**config.mk**
```make
export PLATFORM = ihp-sg13g2
export DESIGN_NAME = axi_wr_back_arbiter
export DESIGN_NICKNAME = d
export VERILOG_FILES = /design/src/rtl/axi_wr_back_pkg.sv /design/src/rtl/axi_wr_back_arbiter_rr_arb4.sv /design/src/rtl/axi_wr_back_arbiter.sv
export SDC_FILE = /design/constraint.sdc
export NUM_CORES = 1
export LEC_CHECK = 0
export ABC_AREA = 1
export BUFFER_PORTS_ARGS = -buffer_cell sg13g2_buf_2
export CORE_ASPECT_RATIO = 2
export CORE_MARGIN = 20
export CORE_UTILIZATION = 50
export DETAILED_ROUTE_END_ITERATION = 6
export PLACE_DENSITY = 0.85
export SKIP_CTS_REPAIR_TIMING = 1
export SYNTH_ARGS = -nofsm -noshare
export SYNTH_HDL_FRONTEND = slang
export SYNTH_SLANG_ARGS = --single-unit
```
**constraint.sdc**
```tcl
create_clock -name clk -period 2.9 [get_ports clk]
set_input_delay 0.29 -clock clk [delete_from_list [all_inputs] [get_ports clk]]
set_output_delay 0.29 -clock clk [all_outputs]
set_load 0.02 [all_outputs]
```
**src/rtl/axi_wr_back_pkg.sv**
```systemverilog
// Shared constants, FIFO entry layout and FSM encoding for the
// write-response arbiter.
package axi_wr_back_pkg;

  localparam int N_SRC       = 4;
  localparam int ID_WIDTH    = 8;
  localparam int SEQ_WIDTH   = 7;
  localparam int RESP_WIDTH  = 2;
  localparam int SRC_WIDTH   = 2;
  localparam int ERR_WIDTH   = 16;
  localparam int ENTRY_WIDTH = RESP_WIDTH + ID_WIDTH + SRC_WIDTH + SEQ_WIDTH;

  // Entry field offsets (LSB position of each field)
  localparam int RESP_LSB = 0;
  localparam int BID_LSB  = RESP_LSB + RESP_WIDTH;
  localparam int SRC_LSB  = BID_LSB + ID_WIDTH;
  localparam int SEQ_LSB  = SRC_LSB + SRC_WIDTH;

  typedef enum logic [1:0] {
    ST_IDLE    = 2'd0,
    ST_ACCEPT  = 2'd1,
    ST_BLOCKED = 2'd2
  } state_t;

  // Build one FIFO entry from its fields.
  function automatic logic [ENTRY_WIDTH-1:0] pack_entry(
    input logic [SEQ_WIDTH-1:0]  seq,
    input logic [SRC_WIDTH-1:0]  src,
    input logic [ID_WIDTH-1:0]   bid,
    input logic [RESP_WIDTH-1:0] resp
  );
    logic [ENTRY_WIDTH-1:0] e;
    e = {ENTRY_WIDTH{1'b0}};
    e[RESP_LSB +: RESP_WIDTH] = resp;
    e[BID_LSB  +: ID_WIDTH]   = bid;
    e[SRC_LSB  +: SRC_WIDTH]  = src;
    e[SEQ_LSB  +: SEQ_WIDTH]  = seq;
    return e;
  endfunction

endpackage

```
**src/rtl/axi_wr_back_arbiter_rr_arb4.sv**
```systemverilog
// Four-way round-robin grant: first requester at or above ptr, wrapping.
module rr_arb4
  import axi_wr_back_pkg::*;
(
  input  logic [N_SRC-1:0]     req,
  input  logic [SRC_WIDTH-1:0] ptr,
  output logic [N_SRC-1:0]     grant
);

  logic [SRC_WIDTH-1:0] idx_s;

  // Walk the requesters from ptr upward and grant the first one found.
  always_comb begin
    grant = {N_SRC{1'b0}};
    idx_s = {SRC_WIDTH{1'b0}};
    for (int k = 0; k < N_SRC; k++) begin
      idx_s = ptr + SRC_WIDTH'(k);
      if (req[idx_s] && (grant == {N_SRC{1'b0}})) begin
        grant[idx_s] = 1'b1;
      end else begin
        grant = grant;
      end
    end
  end

endmodule

```
**src/rtl/axi_wr_back_arbiter.sv**
```systemverilog
// Arbitrates N_SRC AXI write-response channels into one write-back FIFO,
// tagging each entry with source index and a wrapping sequence number.
module axi_wr_back_arbiter #(
  parameter int N_SRC     = axi_wr_back_pkg::N_SRC,
  parameter int ID_WIDTH  = axi_wr_back_pkg::ID_WIDTH,
  parameter int SEQ_WIDTH = axi_wr_back_pkg::SEQ_WIDTH
) (
  input  logic                      clk,
  input  logic                      rstn,
  input  logic [N_SRC-1:0]          s_bvalid,
  output logic [N_SRC-1:0]          s_bready,
  input  logic [N_SRC*ID_WIDTH-1:0] s_bid,
  input  logic [N_SRC*2-1:0]        s_bresp,
  output logic                      fifo_wr_en,
  output logic [18:0]               fifo_wr_data,
  input  logic                      fifo_wr_full,
  input  logic                      fifo_almost_full,
  input  logic                      err_clr,
  output logic [15:0]               err_cnt,
  output logic [1:0]                state
);

  import axi_wr_back_pkg::*;

  logic                   blocked_s;
  logic [N_SRC-1:0]       req_s;
  logic [N_SRC-1:0]       grant_s;
  logic                   hs_s;
  logic                   err_hit_s;
  logic [SRC_WIDTH-1:0]   win_s;
  logic [ID_WIDTH-1:0]    bid_s;
  logic [RESP_WIDTH-1:0]  resp_s;
  state_t                 next_state_s;

  logic [SRC_WIDTH-1:0]   rr_ptr_r;
  logic [SEQ_WIDTH-1:0]   seq_r;
  logic [ERR_WIDTH-1:0]   err_cnt_r;
  logic                   wr_en_r;
  logic [ENTRY_WIDTH-1:0] wr_data_r;
  state_t                 state_r;

  // Backpressure uses almost-full so the in-flight entry always has room;
  // readiness is also withheld while reset is asserted.
  assign blocked_s = fifo_almost_full | fifo_wr_full;
  assign req_s     = (rstn && !blocked_s) ? s_bvalid : {N_SRC{1'b0}};

  rr_arb4 u_rr_arb4 (
    .req   (req_s),
    .ptr   (rr_ptr_r),
    .grant (grant_s)
  );

  assign s_bready  = grant_s;
  assign hs_s      = |grant_s;
  assign err_hit_s = hs_s && (resp_s != 2'b00);

  // Select the winning source's index, BID and BRESP.
  always_comb begin
    win_s  = {SRC_WIDTH{1'b0}};
    bid_s  = {ID_WIDTH{1'b0}};
    resp_s = 2'b00;
    for (int i = 0; i < N_SRC; i++) begin
      if (grant_s[i]) begin
        win_s  = SRC_WIDTH'(i);
        bid_s  = s_bid[i*ID_WIDTH +: ID_WIDTH];
        resp_s = s_bresp[i*2 +: 2];
      end else begin
        win_s  = win_s;
        bid_s  = bid_s;
        resp_s = resp_s;
      end
    end
  end

  // Next FSM state reflects this cycle's valid/backpressure situation.
  always_comb begin
    case ({|s_bvalid, blocked_s})
      2'b10:   next_state_s = ST_ACCEPT;
      2'b11:   next_state_s = ST_BLOCKED;
      default: next_state_s = ST_IDLE;
    endcase
  end

  // Registered write-back path, pointer, sequence tag, error count and state.
  always_ff @(posedge clk or negedge rstn) begin
    if (!rstn) begin
      rr_ptr_r  <= {SRC_WIDTH{1'b0}};
      seq_r     <= {SEQ_WIDTH{1'b0}};
      err_cnt_r <= {ERR_WIDTH{1'b0}};
      wr_en_r   <= 1'b0;
      wr_data_r <= {ENTRY_WIDTH{1'b0}};
      state_r   <= ST_IDLE;
    end else begin
      wr_en_r <= hs_s;
      state_r <= next_state_s;
      if (hs_s) begin
        wr_data_r <= pack_entry(seq_r, win_s, bid_s, resp_s);
        rr_ptr_r  <= win_s + 2'd1;
        seq_r     <= seq_r + 7'd1;
      end
      if (err_clr) begin
        err_cnt_r <= err_hit_s ? 16'd1 : 16'd0;
      end else if (err_hit_s && (err_cnt_r != 16'hFFFF)) begin
        err_cnt_r <= err_cnt_r + 16'd1;
      end
    end
  end

  assign fifo_wr_en   = wr_en_r;
  assign fifo_wr_data = wr_data_r;
  assign err_cnt      = err_cnt_r;
  assign state        = state_r;

endmodule

```
# Word level (Yosys, flattened, before mapping)
# Index checks and enable logic that the tools add are counted.
# W data, S select, Z words.
# op_classes
n_addsub	6
multipliers	0
div_mod_pow	0
order_cmp	8
eq_ne	3
shift	0
mux	36
bitwise_logic	4
n_reduce_logical	18
# op_table
operator	count
$mux W16	2
$mux W8	4
$mux W4	5
$add A16 B1 Y16 const B	1
$ne A16 B16 Y1 const B	1
$logic_not A4 Y1	3
$lt A2 B3 Y1 const B	4
$mux W2	6
$or A4 B4 Y4	3
$logic_and A1 B1 Y1	10
$mux W1	10
$bmux W1 S2	4
$demux W1 S2	4
$ge A2 B1 Y1 const B	4
$reduce_or A4 Y1	2
$add A7 B1 Y7 const B	1
$add A2 B1 Y2 const B	2
$add A2 B2 Y2 const B	2
$eq A2 B2 Y1 const B	2
$pmux W2 S2	1
$reduce_bool A2 Y1	2
$logic_not A1 Y1	1
$or A1 B1 Y1	1
# totals
register_bits	47
latchBits	0
mem_bits_rw	0
rom_bits	0
input_bits	49
out_inout_bits	42
word_cells	81
n_memories	0

# Logic depth before layout (Yosys ltp)
# Gate-level depths: netlist (run 1).
# logic_depth
word_depth	25
depth_mapped	32
ltp_nobuf	31

# Cells and area by module
# A second synthesis (run 1) with hierarchy kept.
# unflattened
cells_unflattened	343
hier_area_um2	4927.9
# modules_own_cells
module	instances	cells_per_inst	area_per_inst_um2	seq_area_each_um2
axi_wr_back_arbiter	1	283	4347.3	2302.5
rr_arb4	1	60	580.6	0.0

# Worst setup path before layout (run 1)
# OpenSTA, ideal clock, no wires.
# synth_path
path_kind	register to register
startpoint	reg err_cnt_r[0], in the netlist err_cnt[0]
endpoint	reg err_cnt_r[10], in the netlist err_cnt[10]
setup_time_ps	118
t_arrival_ps	1866
t_required_ps	2782
setup_slack_ps	916
stages_incl_launch_ff	33
path_buffers	1
synth_period_minus_slack_ps	1984
cell_sequence	dfrbpq_1 > nand2_1 > inv_2 > nand2_2 > inv_4 > nand2_1 > inv_4 > nand2_2 > inv_4 > nand2_2 > inv_4 > nand2_2 > inv_4 > nand2_2 > inv_4 > nand2_2 > inv_4 > nand2_2 > inv_4 > nand2_2 > inv_4 > nand2_2 > inv_4 > nand2_2 > inv_4 > nand2_1 > nor2b_2 > nand2_2 > nand2_2 > nand2_2 > buf_8 > nand2_2 > nand2_2
# synth_via
elab_chain_cells	3
elab_cells_between_ends	6
classes_between	add/sub: 1; eq/ne: 1; mux: 2; reduce/logical: 2
# synth_lines
element	line	source
from (decl)	axi_wr_back_arbiter.sv:37	logic [ERR_WIDTH-1:0] err_cnt_r;
from (signal assigned)	axi_wr_back_arbiter.sv:89	err_cnt_r <= {ERR_WIDTH{1'b0}};
from (signal assigned)	axi_wr_back_arbiter.sv:102	err_cnt_r <= err_hit_s ? 16'd1 : 16'd0;
from (signal assigned)	axi_wr_back_arbiter.sv:104	err_cnt_r <= err_cnt_r + 16'd1;
$add A16 B1 Y16 or $ne A16 B16 Y1 (tied branches)	axi_wr_back_arbiter.sv:104, axi_wr_back_arbiter.sv:103	
$mux W16 or $logic_and A1 B1 Y1 (tied branches)	axi_wr_back_arbiter.sv:103	end else if (err_hit_s && (err_cnt_r != 16'hFFFF)) begin
$mux W16 or $reduce_bool A2 Y1 (tied branches)	-	
# Several ways; a longest one is shown, not always the timed one. The select of a mux whose other input is x is not followed.
# A chain may end at the register's enable or synchronous reset.

# Worst setup path in the final report (run 1)
# layout_path
startpoint	reg rr_ptr_r[0]
endpoint	reg err_cnt_r[8], in the netlist err_cnt[8]
# layout_via
elab_chain_cells	22
elab_cells_between_ends	53
classes_between	add/sub: 3; order compare: 8; mux: 24; bitwise: 3; reduce/logical: 15
# layout_lines
element	line	source
from (decl)	axi_wr_back_arbiter.sv:35	logic [SRC_WIDTH-1:0] rr_ptr_r;
from (signal assigned)	axi_wr_back_arbiter.sv:87	rr_ptr_r <= {SRC_WIDTH{1'b0}};
from (signal assigned)	axi_wr_back_arbiter.sv:98	rr_ptr_r <= win_s + 2'd1;
parallel branches: the longest is 13 deep, another holds $lt A2 B3 Y1	-	
$mux W4 *	axi_wr_back_arbiter_rr_arb4.sv:18	if (req[idx_s] && (grant == {N_SRC{1'b0}})) begin
$mux W2 (4 in a row)	axi_wr_back_arbiter.sv:63	if (grant_s[i]) begin
$reduce_bool A2 Y1	axi_wr_back_arbiter.sv:55	assign err_hit_s = hs_s && (resp_s != 2'b00);
$logic_and A1 B1 Y1 *	axi_wr_back_arbiter.sv:55	
$logic_and A1 B1 Y1 *	axi_wr_back_arbiter.sv:103	
$reduce_bool A2 Y1 (no source line) *	-	
# Every way passes the cells marked *. The select of a mux whose other input is x is not followed.

==> out/results.ini, run 1 <==
[run_status]
status=complete, no violations

[worst_hold_path]
hold_class=in -> reg

[worst_setup_path]
cp_slowest_cell=buf_1
cp_max_fo=8
worstPathRequired_ps=3010
crit_arrival_ps=2620
critical_path_class=reg -> reg
crit_path_frequent_cell=nand2_2
crit_path_end_kind=register
cp_top_family=simple AND/OR/NAND/NOR gates
start_kind=register
path_cells=buf_1 > inv_4 > nor2_1 > nor2_1 > nand3_1 > nand3_1 > nand2_2 > nand2_2 > nand3_1 > nand3_1 > nor2_2 > nand3_1 > nand2_2 > nand2_1 > nand2_1 > nor2_2 > nand2_2 > nand2_2 > nand2_2 > buf_1 > nand2_2 > nand2_2
path_buf_inv=3
crit_path_max_incr_delay_ps=250

[timing]
rsz0062_at_grt=no
hold_viol=0
fin_tns_setup_ps=0
drv_fanout=0
finalCritPeriodShare_pct=86.70
setup_viol=0
min_period_ps=2514
fin_worst_skew_ps=4.838
tightestPinTransition_ps=257.1
slew_headroom_pct=89.75
final-max-slew-violation-count=0
fmax_mhz=397.7

[yosys]
ys_seq_elements=47
synth.top_cell.area_share_pct=46.35
synthDistinctLibCells=29
synth_nets=384
synth_area_per_cell_um2=14.83
synth-xor-area-share_pct=1.753
synth.area.top_cells=dfrbpq_1 46%, nand2_1 9.4%, nand2_2 9.0%, nand3_1 6.0%, nor2_1 4.5%
synth_comb_area_leader=simple AND/OR/NAND/NOR gates
ys_warn_count=1
synth_cells=335
synth_compound_area_share_pct=4.741
synth-simple-area-share_pct=37.84
synth_area_um2=4968
synth_top_area_cell=dfrbpq_1
synth.area.mux_share_pct=1.096
seq_area_frac_synth_pct=46.35

[finish]
final_common_cell=buf_2
fin_cells=447
diodes=0
syn2layout_area_growth_pct=19.25
fill_cells=537
fin_nets=497
drive_above_1_share_pct=36.47
mostFrequentLayoutCells=90 x buf_2, 64 x nand2_1, 47 x dfrbpq_1, 41 x nand2_2, 33 x nand3_1

[pwr]
power_frac_clock_pct=8.7
combPwrFrac_pct=45.4
total_power_mw=2.886
ir_drop_v=0.009122
power.share.sequential_pct=45.8
p_switching_mw=1.061
power_switching_share_pct=36.77
power.leakage_nw=254.3
p_int_mw=1.825
power_density_nw_per_um2=487.3

[global_routing]
grt.total_usage_pct=7.732
grt_max_degree=9
busiest_layer=Metal2
grt_pass1_wl_um=16900
grt_overflow_total=0
metal2_usage_pct=23.77
antenna_found_initial=0
gr-usage-metal4_pct=0
metal3_usage_pct=9.060
grt_pass1_vias=2463

[cts]
clockBufferDepth=2
htree_levels=3
cts_tree=built
cts_made_buffers=9
root_buffer=buf_4
path_clk_slew_ps=50
cts.sinks=47
clock_latency_ps=230

[floorplan]
core_area_um2=9536
rows=36
tap_cells=0
die_h_um=181.0
fp.dieW_um=110.5
initial_utilization_pct=52.09
ios=91
die-area_um2=19990

[routing]
remaining_drc_errors=0
first_iter_violations=154
avgRoutedWirePerCell_um=24.84
first_pass_iters=4
drtAntennaViolNets=0
vias=2582
route.final.wire_length_um=11100
viasPerCell=5.776

[place]
dp.cells=437
io_buffers=90
dp_hpwl_um=9170
place.gp.congestion=0.5541

[job]
maxCapViolations=0

-- flip-flops by register name, indices dropped and copies added, names as in the netlist --
register      count
fifo_wr_data     19
err_cnt          16
seq_r             7
rr_ptr_r          2
state             2
fifo_wr_en        1
-- worst min-delay path, cell delays in order --
cell and delay [ps]:
buf_2 50, nand2_1 50, nand4_1 40
-- area by class of cell --
type,instances,area [um^2],area share [%]
clock inverter,1,5.443,0.09188
multi-input combinational,245,2257,38.10
sequential,47,2302,38.87
clock buffer,9,130.6,2.205
timing repair buffer,114,990.7,16.72
inverter,31,237.7,4.012
-- synthesized netlist by cell type, drive strengths merged --
| cell | instances |
|---|---|
| a21oi | 7 |
| nand3b | 2 |
| and2 | 1 |
| nand2 | 105 |
| inv | 31 |
| xor2 | 1 |
| nor3 | 15 |
| nor2 | 36 |
| buf | 10 |
| nor4 | 1 |
| nor2b | 5 |
| xnor2 | 5 |
| mux2 | 3 |
| o21ai | 7 |
| a22oi | 10 |
| dfrbpq | 47 |
| nand2b | 4 |
| nand3 | 33 |
| nand4 | 10 |
| dlygate4sd2 | 1 |
| dlygate4sd1 | 1 |
-- path summary, 6_finish.rpt --
check	start	endpoint	slack, ps	depth (start not counted)
setup / recovery	rr_ptr_r[0]$_DFFE_PN0P_	err_cnt[8]$_DFFE_PN0P_	390	22
hold reg to reg	seq_r[2]$_DFFE_PN0P_	seq_r[2]$_DFFE_PN0P_	280	1
min in group asynchronous	rstn	fifo_wr_data[3]$_DFFE_PN0P_	460	2
setup reg to reg	rr_ptr_r[0]$_DFFE_PN0P_	err_cnt[8]$_DFFE_PN0P_	390	22
hold / removal	s_bid[28]	fifo_wr_data[6]$_DFFE_PN0P_	260	3
max in group asynchronous	rstn	fifo_wr_data[12]$_DFFE_PN0P_	1560	6
-- power by group through the flow --
stage | clock network [mW] | registers, mW | logic [mW]
floorplan | 0 | 1.40 | 0.859
global placement | 0 | 1.33 | 1.27
detailed placement | 0 | 1.33 | 1.31
CTS | 0.258 | 1.32 | 1.31
global route | 0.280 | 1.34 | 1.45
finish | 0.252 | 1.32 | 1.31
-- routing by layer --
layer,part of all wire (%),vias up,wire [um]
Metal1,-,1353,-
Metal2,61,1131,6799
Metal3,34,96,3826
Metal4,4.3,2,475
Metal5,0.018,-,2
-- logic make-up after synthesis --
logic type,count (synthesis)
XOR/XNOR,6
flip-flops,47
AO/OA/AOI/OAI,24
multiplexers,3
AND/OR/NAND/NOR,212
buffers and inverters,43
-- through the flow --
step                      setup WS [ps]  utilization, %  hold slack (ps)  cell area, um^2
after floorplan                   915.5               -            255.9             4968
after global placement            576.8           60.69            267.2             5788
after detailed placement          433.3           60.69            271.8             5788
after CTS                         444.4           62.12            248.5             5924
after global routing              153.7           62.12            231.6             5924
final                             385.8           62.12            259.5             5924
(Power assumes the default switching activity.)
==> run 2: changes to the inputs <==
--- a/config.mk
+++ b/config.mk
@@ -9,7 +9,7 @@
 export BUFFER_PORTS_ARGS = -buffer_cell sg13g2_buf_2
 export CORE_ASPECT_RATIO = 2
 export CORE_MARGIN = 20
-export CORE_UTILIZATION = 50
+export CORE_UTILIZATION = 48
 export DETAILED_ROUTE_END_ITERATION = 6
 export PLACE_DENSITY = 0.85
 export SKIP_CTS_REPAIR_TIMING = 1
==> constraint.sdc (replaced) <==
create_clock -name clk -period 2.3 [get_ports clk]
set_input_delay 0.23 -clock clk [delete_from_list [all_inputs] [get_ports clk]]
set_output_delay 0.23 -clock clk [all_outputs]
set_load 0.02 [all_outputs]
==> out/results.ini, run 2 (synthesis gave the netlist of run 1 again) <==
[global_routing]
grt_overflow_total=0
grt_pass1_vias=2471
grt_max_degree=9
grt_pass1_wl_um=16630
antenna_found_initial=0
grt.total_usage_pct=7.503

[worst_setup_path]
start_kind=register
critical_path_class=reg -> out
crit_path_max_incr_delay_ps=240
cp_slowest_cell=dfrbpq_1
ff2ff_setup_slack_ps=190
cp_max_fo=6
crit_path_end_kind=primary output
worstPathRequired_ps=2070
worst-path-stages=15
crit_path_frequent_cell=nand3_1
crit_arrival_ps=1950
path_buf_inv=5
cp_top_family=simple AND/OR/NAND/NOR gates
path_cells=inv_1 > buf_1 > nand3_1 > nand2_1 > nand3_1 > nand2_2 > nand2_2 > nand3_1 > nand3_1 > nor2_2 > nand3_1 > nand2_2 > buf_2 > buf_1 > buf_2
ff2ff_path_depth=21

[timing]
fin_worst_skew_ps=2.787
setup_viol=0
finalCritPeriodShare_pct=94.67
fin_ws_ps=122.5
fmax_mhz=459.2
drv_fanout=0
fin_tns_setup_ps=0
final-max-slew-violation-count=0
hold_viol=0
tightestPinTransition_ps=240.1
min_period_ps=2178
slew_headroom_pct=90.42

[place]
io_buffers=90
place.gp.congestion=0.5947
dp.cells=439
pre_cts_ws_ps=50.94
place_area_um2=5804
dp_hpwl_um=9037

[routing]
route.metal3.wl_um=3943
remaining_drc_errors=0
avgRoutedWirePerCell_um=24.08
first_pass_iters=4
wl_metal4_um=330
metal2_length_um=6898
route.final.wire_length_um=11170
viasPerCell=5.681
drtAntennaViolNets=0
first_iter_violations=167
vias=2636

[worst_hold_path]
hold_class=in -> reg
hold_depth=3

[finish]
final_common_cell=buf_2
drive_above_1_share_pct=37.50
syn2layout_area_growth_pct=23.92
mostFrequentLayoutCells=98 x buf_2, 64 x nand2_1, 46 x dfrbpq_1, 41 x nand2_2, 33 x nand3_1
largest_reg_flops=19
diodes=0
fin_cells=464
fin_util_pct=61.55
fin_nets=514
final_area_um2=6156

[floorplan]
rows=37
tap_cells=0
die-area_um2=20580
die_h_um=183.9
ios=91
fp.dieW_um=111.9
core_area_um2=10000
initial_utilization_pct=49.66

[cts]
path_clk_slew_ps=30
clockBufferDepth=2
clock_latency_ps=180
cts_tree=built
htree_levels=3
cts_made_buffers=9
cts.sinks=47
root_buffer=buf_8

[pwr]
power_density_nw_per_um2=642.8
power.leakage_nw=275.0
ir_drop_v=0.008767

[job]
maxCapViolations=0

[run_status]
status=complete, no violations

## run 2: area by class of cell
type	count	area (um^2)
Clock buffer	9	212.3
Clock inverter	1	5.443
Fill cell	553	3847
Inverter	31	237.7
Multi-Input combinational cell	245	2261
Sequential cell	47	2304
Timing Repair Buffer	131	1136
## run 2: report_power, final
| part | switching, mW | total, mW | internal, mW |
|---|---|---|---|
| registers | 0.125 | 1.69 | 1.56 |
| clock network | 0.202 | 0.491 | 0.289 |
| logic | 1.08 | 1.78 | 0.698 |
| total | 1.41 | 3.96 | 2.55 |
## run 2: worst register-to-register path, delay by kind of cell (launching register included)
kind | cells | stage delay, ps
and+or+nand+nor | 18 | 1420
buffers and inverters | 3 | 330
DFF | 1 | 240
## run 2: routing by layer
layer / share of wire, % / vias up / global-route usage (%)
Metal1: - / 1389 / -
Metal2: 62 / 1188 / 22.51
Metal3: 35 / 59 / 9.264
Metal4: 3.0 / 0 / 0
Metal5: 0 / - / 0
## run 2: through the flow
stage               total power [mW]  hold WS, ps
floorplan                      2.848        255.9
detailed placement             3.354        272.5
CTS                            3.847        244.7
finish                         3.957        252.6
global placement               3.296        271.0
global route                   4.198        245.5
## run 2: worst paths after layout
kind                                    startpoint                          end
setup reg to reg           rr_ptr_r[1]$_DFFE_PN0P_       err_cnt[1]$_DFFE_PN0P_
max in group asynchronous                     rstn       err_cnt[1]$_DFFE_PN0P_
min in group asynchronous                     rstn      rr_ptr_r[0]$_DFFE_PN0P_
setup / recovery           rr_ptr_r[1]$_DFFE_PN0P_                  s_bready[2]
hold reg to reg               seq_r[2]$_DFFE_PN0P_         seq_r[2]$_DFFE_PN0P_
hold / removal                           s_bid[28]  fifo_wr_data[6]$_DFFE_PN0P_
